`src/rtl/mem_port_arbiter.sv`:
```
// mem_port_arbiter: two-requester round-robin arbiter and fixed-latency
// sequencer for a single memory port. Requester 0 is the processor,
// requester 1 the program loader / DMA engine.
module mem_port_arbiter #(
   parameter int unsigned ADDR_W  = 26,
   parameter int unsigned DATA_W  = 32,
   parameter int unsigned MEM_LAT = 2
) (
   input  logic              CLK,
   input  logic              RST,
   input  logic              REQ0,
   input  logic              REQ1,
   input  logic              WE0,
   input  logic              WE1,
   input  logic [ADDR_W-1:0] ADDR0,
   input  logic [ADDR_W-1:0] ADDR1,
   input  logic [DATA_W-1:0] WDATA0,
   input  logic [DATA_W-1:0] WDATA1,
   output logic              GNT0,
   output logic              GNT1,
   output logic              ACK0,
   output logic              ACK1,
   output logic [DATA_W-1:0] RDATA,
   output logic [ADDR_W-1:0] MEM_ADDR,
   output logic [DATA_W-1:0] MEM_DATA_OUT,
   output logic              MEM_READ,
   output logic              MEM_WRITE,
   input  logic [DATA_W-1:0] MEM_DATA_IN
);

   localparam int unsigned CNT_W = 4;
   localparam logic [CNT_W-1:0] CNT_LOAD = CNT_W'(MEM_LAT - 1);

   localparam logic [1:0] S_IDLE   = 2'd0;
   localparam logic [1:0] S_ACCESS = 2'd1;
   localparam logic [1:0] S_DONE   = 2'd2;

   logic [1:0]        state_q, state_d;
   logic [CNT_W-1:0]  cnt_q, cnt_d;
   logic              last_q, last_d;   // requester served most recently
   logic              win_q, win_d;     // requester owning the current access
   logic              we_q, we_d;
   logic              gnt0_q, gnt0_d;
   logic              gnt1_q, gnt1_d;
   logic              ack0_q, ack0_d;
   logic              ack1_q, ack1_d;
   logic              rd_q, rd_d;
   logic              wr_q, wr_d;
   logic [ADDR_W-1:0] maddr_q, maddr_d;
   logic [DATA_W-1:0] mdout_q, mdout_d;
   logic [DATA_W-1:0] rdata_q, rdata_d;
   logic              sel_c;

   // Winner selection: a lone requester wins, a tie goes to the one not served last.
   always_comb begin
      sel_c = 1'b0;
      if (REQ0 && REQ1) begin
         sel_c = ~last_q;
      end else begin
         sel_c = REQ1;
      end
   end

   // Next-state and registered-output computation.
   always_comb begin
      state_d = state_q;
      cnt_d   = cnt_q;
      last_d  = last_q;
      win_d   = win_q;
      we_d    = we_q;
      gnt0_d  = gnt0_q;
      gnt1_d  = gnt1_q;
      ack0_d  = 1'b0;
      ack1_d  = 1'b0;
      rd_d    = rd_q;
      wr_d    = wr_q;
      maddr_d = maddr_q;
      mdout_d = mdout_q;
      rdata_d = rdata_q;

      case (state_q)
         S_IDLE: begin
            if (REQ0 || REQ1) begin
               win_d   = sel_c;
               we_d    = sel_c ? WE1 : WE0;
               maddr_d = sel_c ? ADDR1 : ADDR0;
               mdout_d = sel_c ? WDATA1 : WDATA0;
               gnt0_d  = ~sel_c;
               gnt1_d  = sel_c;
               rd_d    = ~(sel_c ? WE1 : WE0);
               wr_d    = sel_c ? WE1 : WE0;
               cnt_d   = CNT_LOAD;
               state_d = S_ACCESS;
            end
         end
         S_ACCESS: begin
            if (cnt_q == '0) begin
               rd_d   = 1'b0;
               wr_d   = 1'b0;
               ack0_d = ~win_q;
               ack1_d = win_q;
               if (!we_q) begin
                  rdata_d = MEM_DATA_IN;
               end
               state_d = S_DONE;
            end else begin
               cnt_d = cnt_q - CNT_W'(1);
            end
         end
         S_DONE: begin
            gnt0_d  = 1'b0;
            gnt1_d  = 1'b0;
            last_d  = win_q;
            state_d = S_IDLE;
         end
         default: begin
            gnt0_d  = 1'b0;
            gnt1_d  = 1'b0;
            rd_d    = 1'b0;
            wr_d    = 1'b0;
            cnt_d   = '0;
            state_d = S_IDLE;
         end
      endcase
   end

   // State and output registers; reset aborts any access without an ACK.
   always_ff @(posedge CLK or negedge RST) begin
      if (!RST) begin
         state_q <= S_IDLE;
         cnt_q   <= '0;
         last_q  <= 1'b1;
         win_q   <= 1'b0;
         we_q    <= 1'b0;
         gnt0_q  <= 1'b0;
         gnt1_q  <= 1'b0;
         ack0_q  <= 1'b0;
         ack1_q  <= 1'b0;
         rd_q    <= 1'b0;
         wr_q    <= 1'b0;
         maddr_q <= '0;
         mdout_q <= '0;
         rdata_q <= '0;
      end else begin
         state_q <= state_d;
         cnt_q   <= cnt_d;
         last_q  <= last_d;
         win_q   <= win_d;
         we_q    <= we_d;
         gnt0_q  <= gnt0_d;
         gnt1_q  <= gnt1_d;
         ack0_q  <= ack0_d;
         ack1_q  <= ack1_d;
         rd_q    <= rd_d;
         wr_q    <= wr_d;
         maddr_q <= maddr_d;
         mdout_q <= mdout_d;
         rdata_q <= rdata_d;
      end
   end

   assign GNT0         = gnt0_q;
   assign GNT1         = gnt1_q;
   assign ACK0         = ack0_q;
   assign ACK1         = ack1_q;
   assign RDATA        = rdata_q;
   assign MEM_ADDR     = maddr_q;
   assign MEM_DATA_OUT = mdout_q;
   assign MEM_READ     = rd_q;
   assign MEM_WRITE    = wr_q;

endmodule

```
`config.mk`:
```
export PLATFORM = ihp-sg13g2
export DESIGN_NAME = mem_port_arbiter
export DESIGN_NICKNAME = d
export VERILOG_FILES = /design/src/rtl/mem_port_arbiter.sv
export SDC_FILE = /design/constraint.sdc
export NUM_CORES = 1
export LEC_CHECK = 0
export BUFFER_PORTS_ARGS = -buffer_cell sg13g2_buf_2
export CORE_MARGIN = 17
export CORE_UTILIZATION = 48
export DETAILED_ROUTE_END_ITERATION = 10
export PLACE_DENSITY_LB_ADDON = 0.12
export SETUP_SLACK_MARGIN = 0.2
export SYNTH_ARGS = -nofsm -noshare
export SYNTH_HDL_FRONTEND = slang
export SYNTH_SLANG_ARGS = --single-unit
```
`constraint.sdc`:
```
create_clock -name CLK -period 1.7 [get_ports CLK]
set_input_delay 0.085 -clock CLK [delete_from_list [all_inputs] [get_ports CLK]]
set_output_delay 0.085 -clock CLK [all_outputs]
set_load 0.02 [all_outputs]
```
==> impl_metrics.env, run 1 <==
export IMPL_die_area_sq_um=28200
export IMPL_io_buffer_count=249
export IMPL_yosys_area_top_type_share_pct=59.9
export IMPL_finalHoldViolCount=0
export IMPL_worst_ep_required_time_ns=1.91
export IMPL_wl_metal3_mm=8.55
export IMPL_cts_max_path_buffers=2
export IMPL_grt_usage_pct=9.65
export IMPL_htreeDepth=4
export IMPL_fp_dieH_um=168
export IMPL_first_iter_violations=144
export IMPL_grt_antenna_before_repair=0
export IMPL_taps=0
export IMPL_dpl_cell_area_sq_um=11000
export IMPL_syn_inst=330
export IMPL_clk_pin_slew_ns=0.04
export IMPL_power_frac_seq_pct=52.1
export IMPL_vias_per_cell=5.39
export IMPL_pre_cts_ws_ns=0.293
export IMPL_totalWireLength_mm=20.7
export IMPL_p_switching_uw=2760
export IMPL_worst_slew_pin_slew_ns=0.328
export IMPL_ys_warnings_count=1
export IMPL_syn_area_per_cell_sq_um=26.0
export IMPL_ys_seq_elements=105
export IMPL_dp_hpwl_mm=16.5
export IMPL_finalSetupViolations=0
export IMPL_syn_to_final_growth_pct=40.5
export IMPL_grt_pass1_vias=3959
export IMPL_period_needed_ns=1.35
export IMPL_ys_seq_area_share_pct=59.9
export IMPL_fin_skew_ns=0.00398
export IMPL_hp_class="primary input to register"
export IMPL_cp_end_kind="register"
export IMPL_peakVddDrop_uv=10400
export IMPL_fin_nets=818
export IMPL_power_frac_clock_pct=12.4
export IMPL_wl_per_cell_um=30.9
export IMPL_p_comb_share_pct=35.5
export IMPL_violations="fanout limit"
export IMPL_gp_congestion=0.598
export IMPL_grt_pass1_wl_mm=30.2
export IMPL_diodes=0
export IMPL_syn_nets=484
export IMPL_drv_fanout=1
export IMPL_synth_largest_area_cell="dfrbpq_1"
export IMPL_cp_start_kind="register"
export IMPL_cts_buffers=17
export IMPL_arrival_ns=1.56
export IMPL_cts_root_buffer="buf_4"
export IMPL_core_area_sq_um=17100
export IMPL_final_max_slew_viol_count=0
export IMPL_layout_setup_ws_ns=0.348
export IMPL_rsz0062_at_grt="false"
export IMPL_die_x_um=168
export IMPL_synth_cell_type_count=22
export IMPL_dp_cells=608
export IMPL_start_util_pct=50.1
export IMPL_syn_area_sq_um=8590
export IMPL_clock_sinks=105
export IMPL_slew_headroom_pct=86.9
export IMPL_grt_max_degree=17
export IMPL_vias=3608
export IMPL_postCtsResizedCells=0
export IMPL_first_pass_iters=4
export IMPL_grt_overflow=0
export IMPL_synth_most_common_cell="mux2_1"
export IMPL_synth_flop_cell="dfrbpq_1"
export IMPL_drcViolationCount=0
export IMPL_setup_tns_final_ns=0
export IMPL_wl_metal4_um=292
export IMPL_p_int_uw=7690
export IMPL_cp_max_fo=8
export IMPL_fin_crit_sh_pct=79.5
export IMPL_fmax_mhz=740
export IMPL_synthTopCellsByArea="dfrbpq_1 60%, mux2_1 32%, buf_1 1.2%, buf_8 1.1%, o21ai_1 1.1%"
export IMPL_instances_no_fill=669
export IMPL_cts_tree="built"
export IMPL_leakagePower_uw=0.427
export IMPL_status="finished, violations left"
export IMPL_finish_utilization_pct=70.4
export IMPL_row_count=34
export IMPL_worstSetupPathType="register to register"
export IMPL_io_pins=250
export IMPL_stdcell_area_sq_um=12100
export IMPL_wirelength_metal2_mm=11.9
export IMPL_cap_viol_max_count=0
export IMPL_synthTopCellsByCount="150 x mux2_1, 105 x dfrbpq_1, 14 x buf_1"
export IMPL_ant_nets=0
export IMPL_switching_share_pct=26.4
export IMPL_final_layout_size_suffix_gt1_share_pct=42.6
export IMPL_powerDensity_nw_per_um2=866
export IMPL_clk_latency_ns=0.33
==> cell type report <==
class / count / area (sq um)
Clock buffer: 17 / 392
Sequential cell: 105 / 5140
Multi-Input combinational cell: 199 / 3170
Clock inverter: 7 / 38.1
Timing Repair Buffer: 334 / 3290
Fill cell: 742 / 5080
Inverter: 7 / 38.1
==> power groups by stage <==
stage / Sequential (uW) / Combinational (uW) / Clock (uW)
3_3_place_gp: 5460 / 3590 / 0
4_1_cts: 5450 / 3700 / 1340
3_5_place_dp: 5480 / 3650 / 0
6_report: 5450 / 3700 / 1300
2_1_floorplan: 6020 / 1670 / 0
5_1_grt: 5550 / 3940 / 1410
==> worst max-delay path, cell delays in order (launching register included) <==
cell and delay, ns:
dfrbpq_1 0.23, nor3_2 0.15, nand3_1 0.21, nor2_2 0.11, buf_8 0.10, buf_2 0.12, buf_4 0.15, mux2_1 0.17
==> what timing repair did <==
item / CTS / global route
hold endpoints to repair: 35 / 0
setup buffers: 0 / 2
hold buffers: 35 / 0
setup endpoints to repair: 0 / 16
==> layer usage <==
layer | global-route usage (%) | part of all wire [%] | up-vias
Metal1 | - | - | 1930
Metal3 | 14.2 | 41 | 46
Metal5 | 0 | 0 | -
Metal2 | 25.6 | 57 | 1632
Metal4 | 0.209 | 1.4 | 0
==> sequential cells by signal, summed over array words and instances (netlist names) <==
signal	count
win_q	1
last_q	1
ACK1	1
MEM_DATA_OUT	32
cnt_q	4
MEM_ADDR	26
GNT1	1
RDATA	32
we_q	1
ACK0	1
MEM_WRITE	1
state_q	2
MEM_READ	1
GNT0	1
==> cells in the final DEF, fill, tap and decap left out <==
cell | netlist | layout
or2_1 | 3 | 3
or3_1 | 1 | 1
a21o_1 | 1 | 1
nand3_1 | 3 | 3
nand2b_1 | 4 | 4
nor2_2 | 1 | 1
nand2_1 | 5 | 5
and2_1 | 4 | 4
nor4_1 | 1 | 1
buf_1 | 14 | 34
a22oi_1 | 1 | 1
buf_8 | 4 | 20
nor2b_1 | 1 | 1
nor2_1 | 7 | 7
o21ai_1 | 10 | 10
dfrbpq_1 | 105 | 105
buf_4 | 0 | 3
nor3_2 | 1 | 1
dlygate4sd3_1 | 0 | 35
buf_2 | 0 | 259
nor2b_2 | 1 | 1
inv_1 | 7 | 14
a21oi_1 | 5 | 5
mux2_1 | 150 | 150
==> logic make-up (layout without fill, tap and decap cells) <==
family	Yosys count	count (layout)	synth area share [%]
AOI/OAI and AO/OA	17	17	1.86
buffers and inverters	26	365	3.25
DFF	105	105	59.9
muxes	150	150	31.7
and+or+nand+nor	32	32	3.34
==> path summary, 6_finish.rpt <==
kind,slack [ns],from,to,cells after the start
setup / recovery,0.35,cnt_q[0],RDATA[1],7
hold / removal,0.02,REQ1,GNT0,4
setup reg to reg,0.35,cnt_q[0],RDATA[1],7
hold reg to reg,0.30,last_q,last_q,2
max in group asynchronous,0.74,RST,RDATA[13],5
min in group asynchronous,0.37,RST,MEM_READ,2
==> metrics by stage <==
stage	hold WS [ns]	total power, uW
after CTS	0.000745	10500
after global placement	0.274	9050
after global routing	0.00896	10900
after floorplan	0.182	7700
final	0.0228	10400
after detailed placement	0.276	9130
No activity file was read; power rests on OpenSTA's default activity.
==> inputs of run 2 (changes only) <==
CORE_UTILIZATION = 43   (was 48)
clock period = 1.1 ns   (was 1.7 ns; I/O delays follow)
==> run 2 against run 1 <==
The flow still finishes with violations (fanout limit). Worst setup slack lost 0.29 ns. Sequential share of layout area down 3.4 points. Clock skew up 0.0037 ns. Design area rose by 9.0%. Sequential power increased by 54%. Largest power group unchanged. Highest routed layer unchanged.
==> impl_metrics.env, run 2 (synthesized netlist as in run 1, its figures left out) <==
export IMPL_rsz0062_at_grt="true"
export IMPL_dr_max_layer_used="Metal4"
export IMPL_fp_dieH_um=175
export IMPL_ant_nets=0
export IMPL_drv_fanout=1
export IMPL_cp_top_family="simple AND/OR/NAND/NOR gates"
export IMPL_core_area_sq_um=19100
export IMPL_slowest_delay_ns=0.19
export IMPL_grt_overflow=0
export IMPL_grt_max_degree=17
export IMPL_grt_usage_pct=9.03
export IMPL_fin_crit_sh_pct=94.3
export IMPL_final_max_slew_viol_count=0
export IMPL_cts_tree="built"
export IMPL_timing_rr_start="cnt_q[0]"
export IMPL_dpl_cell_area_sq_um=11200
export IMPL_row_count=36
export IMPL_taps=0
export IMPL_cp_cell_sequence="nor3_2 -> nand3_1 -> nor2_2 -> buf_8 -> buf_16 -> mux2_1"
export IMPL_io_pins=250
export IMPL_syn_to_final_growth_pct=53.1
export IMPL_status="finished, violations left"
export IMPL_hold_ws_ns=0.0219
export IMPL_stdcell_area_sq_um=13200
export IMPL_pre_cts_ws_ns=-0.000503
export IMPL_critical_path_startpoint="cnt_q[0]"
export IMPL_first_iter_violations=174
export IMPL_htreeDepth=4
export IMPL_clk_latency_ns=0.29
export IMPL_wl_metal3_mm=8.88
export IMPL_fmax_mhz=964
export IMPL_fin_nets=832
export IMPL_die_x_um=175
export IMPL_dp_hpwl_mm=16.6
export IMPL_powerDensity_nw_per_um2=1380
export IMPL_crit_buf_inv=2
export IMPL_vias_per_cell=5.44
export IMPL_wl_per_cell_um=31.0
export IMPL_totalWireLength_mm=21.4
export IMPL_wirelength_metal2_mm=12.3
export IMPL_cts_max_path_buffers=2
export IMPL_cts_buffers=17
export IMPL_die_area_sq_um=30700
export IMPL_cp_slowest_cell="dfrbpq_2"
export IMPL_worst_ep_required_time_ns=1.27
export IMPL_grt_pass1_wl_mm=31.1
export IMPL_io_buffer_count=249
export IMPL_hp_class="primary input to register"
export IMPL_drcViolationCount=0
export IMPL_diodes=0
export IMPL_cp_max_fo=8
export IMPL_finalHoldViolCount=0
export IMPL_period_needed_ns=1.04
export IMPL_start_util_pct=44.9
export IMPL_finalSetupViolations=0
export IMPL_finish_utilization_pct=68.7
export IMPL_peakVddDrop_uv=8290
export IMPL_gp_congestion=0.539
export IMPL_setup_tns_final_ns=0
export IMPL_worst_slew_pin_slew_ns=0.229
export IMPL_wl_metal4_um=213
export IMPL_cts_root_buffer="buf_8"
export IMPL_grt_pass1_vias=4086
export IMPL_fin_skew_ns=0.00764
export IMPL_final_layout_size_suffix_gt1_share_pct=46.2
export IMPL_grt_antenna_before_repair=0
export IMPL_slew_headroom_pct=90.9
export IMPL_hp_start="WE1"
export IMPL_violations="fanout limit"
export IMPL_cp_start_kind="register"
export IMPL_layout_setup_ws_ns=0.0625
export IMPL_final_cell_mix="257 x buf_2, 150 x mux2_1, 100 x dfrbpq_1"
export IMPL_cp_end_kind="register"
export IMPL_first_pass_iters=4
export IMPL_cap_viol_max_count=0
export IMPL_clk_pin_slew_ns=0.03
export IMPL_leakagePower_uw=0.512
export IMPL_final_common_cell="buf_2"
export IMPL_clock_sinks=105
export IMPL_worstSetupPathType="register to register"
export IMPL_vias=3758
export IMPL_arrival_ns=1.21
run 2: cell count changes in the layout (fill, tap and decap cells not counted), moves of 3 or more:
cell | before | now
dfrbpq_1 | 105 | 100
dfrbpq_2 | 0 | 5
buf_16 | 0 | 25
buf_4 | 3 | 8
dlygate4sd3_1 | 35 | 32
buf_8 | 20 | 15
run 2: final timing paths:
path / slack (ns) / to / depth (start not counted)
worst max-delay path: 0.06 / RDATA[7] / 6
worst min-delay path: 0.02 / MEM_READ / 3
worst max register to register: 0.06 / RDATA[7] / 6
worst min register to register: 0.30 / ACK0 / 1
max in group asynchronous: 0.61 / MEM_DATA_OUT[11] / 3
min in group asynchronous: 0.04 / MEM_DATA_OUT[16] / 1
run 2: repair_timing:
action / in CTS / in global routing
hold buffers: 32 / 0
endpoints found under the setup margin: 96 / 98
setup buffers: 12 / 3
pin swaps: 5 / 4
hold endpoints to repair: 32 / 0
gates resized for setup: 31 / 15
run 2: area by class of cell:
| type | count | area [sq um] |
|---|---|---|
| Clock inverter | 7 | 38.1 |
| Clock buffer | 25 | 807 |
| Inverter | 7 | 50.8 |
| Timing Repair Buffer | 348 | 3910 |
| Multi-Input combinational cell | 199 | 3200 |
| Fill cell | 826 | 5980 |
| Sequential cell | 105 | 5150 |
run 2: worst register-to-register path: stages, from the launching register on:
cell and delay, ns:
dfrbpq_2 0.19, nor3_2 0.11, nand3_1 0.15, nor2_2 0.11, buf_8 0.13, buf_16 0.09, mux2_1 0.16
run 2: power breakdown:
part	internal, uW	switching (uW)
Clock	2280	1160
Combinational	3510	2870
Sequential	7790	615
Total	13600	4640
run 2: per-stage QoR:
stage          power, uW  cells
3_5_place_dp       14300    612
5_1_grt            19000    691
2_1_floorplan      12200    330
4_1_cts            18200    688
6_report           18200    691
3_3_place_gp       14200    612
run 2: routing by layer:
layer,global-route usage [%],up-vias
Metal1,-,1971
Metal2,24.1,1753
Metal3,13.3,34
Metal4,0,0
Metal5,0,-
==> inputs of run 3 (changes only) <==
PLACE_DENSITY = 0.78   (was unset)
PLACE_DENSITY_LB_ADDON = unset   (was 0.12)
==> run 3 against run 2 <==
The flow still finishes with violations (fanout limit). Worst setup slack gained 0.014 ns. Die area unchanged. Routed wire length increased by 6.9%. Clock skew increased by 0.0016 ns. Worst hold slack worse by 0.00061 ns. Utilization is 0.84 points higher. Design area increased by 1.2%. Global-route usage up 0.76 points. Register-to-register slack is essentially flat. Total power up 2.1%. Largest cell class unchanged. Largest power group unchanged.
==> impl_metrics.env, run 3 (synthesized netlist as in run 1, its figures left out) <==
export IMPL_rsz0062_at_grt="true"
export IMPL_cp_start_kind="register"
export IMPL_clock_sinks=105
export IMPL_worstSetupPathType="register to register"
export IMPL_peakVddDrop_uv=18100
export IMPL_clk_pin_slew_ns=0.03
export IMPL_grt_usage_pct=9.79
export IMPL_pre_cts_ws_ns=-0.0295
export IMPL_cts_max_path_buffers=2
export IMPL_final_cell_mix="258 x buf_2, 150 x mux2_1, 101 x dfrbpq_1"
export IMPL_die_x_um=175
export IMPL_first_pass_iters=4
export IMPL_final_layout_size_suffix_gt1_share_pct=46.1
export IMPL_hold_ws_ns=0.0213
export IMPL_core_area_sq_um=19100
export IMPL_io_buffer_count=249
export IMPL_clk_latency_ns=0.29
export IMPL_period_needed_ns=1.02
export IMPL_slowest_delay_ns=0.19
export IMPL_cts_tree="built"
export IMPL_cap_viol_max_count=0
export IMPL_die_area_sq_um=30700
export IMPL_grt_pass1_vias=4163
export IMPL_powerDensity_nw_per_um2=1400
export IMPL_row_count=36
export IMPL_finalSetupViolations=0
export IMPL_worst_slew_pin_slew_ns=0.239
export IMPL_fmax_mhz=977
export IMPL_grt_antenna_before_repair=0
export IMPL_finalHoldViolCount=0
export IMPL_hp_class="primary input to register"
export IMPL_grt_overflow=0
export IMPL_status="finished, violations left"
export IMPL_htreeDepth=4
export IMPL_vias_per_cell=5.51
export IMPL_grt_use_metal2_pct=25.7
export IMPL_slew_headroom_pct=90.5
export IMPL_cts_buffers=17
export IMPL_worst_ep_required_time_ns=1.27
export IMPL_violations="fanout limit"
export IMPL_start_util_pct=44.9
export IMPL_dp_hpwl_mm=16.8
export IMPL_use_metal4_pct=1.01
export IMPL_syn_to_final_growth_pct=55.0
export IMPL_cts_root_buffer="buf_8"
export IMPL_vias=3854
export IMPL_gr_max_usage_layer="Metal2"
export IMPL_ant_nets=0
export IMPL_io_pins=250
export IMPL_taps=0
export IMPL_cp_slowest_cell="dfrbpq_2"
export IMPL_metal3_usage_pct=14.0
export IMPL_final_common_cell="buf_2"
export IMPL_totalWireLength_mm=22.9
export IMPL_first_iter_violations=172
export IMPL_fp_dieH_um=175
export IMPL_finalPower_uw=18600
export IMPL_final_max_slew_viol_count=0
export IMPL_leakagePower_uw=0.510
export IMPL_wl_per_cell_um=32.7
export IMPL_diodes=0
export IMPL_drv_fanout=1
export IMPL_fin_crit_sh_pct=93.1
export IMPL_grt_pass1_wl_mm=33.3
export IMPL_fin_skew_ns=0.00927
export IMPL_gp_congestion=0.563
export IMPL_arrival_ns=1.19
export IMPL_fin_nets=841
export IMPL_layout_setup_ws_ns=0.0760
export IMPL_cp_cell_sequence="nor3_2 -> nand3_1 -> nor2_2 -> buf_8 -> buf_16 -> mux2_1"
export IMPL_cp_end_kind="register"
export IMPL_cp_max_fo=6
export IMPL_grt_max_degree=17
export IMPL_drcViolationCount=0
## run 3: changes by cell type in the layout (fill, tap and decap cells not counted), sizes merged
cell,delta
buf,+9
## run 3: routing by layer
| metal | vias up | routed length, um |
|---|---|---|
| Metal1 | 1989 | - |
| Metal2 | 1783 | 13100 |
| Metal3 | 82 | 9080 |
| Metal4 | 0 | 675 |
| Metal5 | - | 0 |
## run 3: path summary, 6_finish.rpt
| check | start | endpoint | slack (ns) | cells past startpoint |
|---|---|---|---|---|
| max in group asynchronous | RST | MEM_ADDR[6] | 0.66 | 3 |
| max reg2reg | cnt_q[2] | RDATA[8] | 0.08 | 6 |
| max | cnt_q[2] | RDATA[8] | 0.08 | 6 |
| min | WE0 | MEM_READ | 0.02 | 3 |
| min reg2reg | MEM_WRITE | MEM_WRITE | 0.30 | 2 |
| min in group asynchronous | RST | RDATA[1] | 0.03 | 1 |
## run 3: worst max-delay path, delay by kind of cell (launching register included)
family | cells | cell delay, ns
mux | 1 | 0.17
buf+inv | 2 | 0.21
flops | 1 | 0.19
simple gates | 3 | 0.33
## run 3: layout make-up
| class | instances | area, sq um |
|---|---|---|
| multi-input combinational | 199 | 3190 |
| inverter | 7 | 50.8 |
| clock buffer | 25 | 807 |
| clock inverter | 7 | 38.1 |
| timing repair buffer | 357 | 4080 |
| fill | 798 | 5820 |
| sequential | 105 | 5150 |
## run 3: timing repair
item / in CTS / in global routing
setup buffers: 11 / 9
setup endpoints to repair: 97 / 99
pin swaps: 5 / 4
gates resized for setup: 47 / 12
endpoints found under the hold margin: 32 / 0
hold buffers: 32 / 0
## run 3: report_power, final
part / switching (uW) / internal, uW
clock: 1130 / 2280
sequential: 655 / 7780
combinational: 3010 / 3740
## run 3: metrics by stage
step                      util (%)  cell area, sq um  setup TNS, ns  cells
after floorplan                  -              8810          -1.11    330
after global placement        59.0             11300              0    616
after detailed placement      59.0             11300         -0.350    616
after CTS                     68.8             13200              0    691
after global routing          69.6             13300              0    700
final                         69.6             13300              0    700
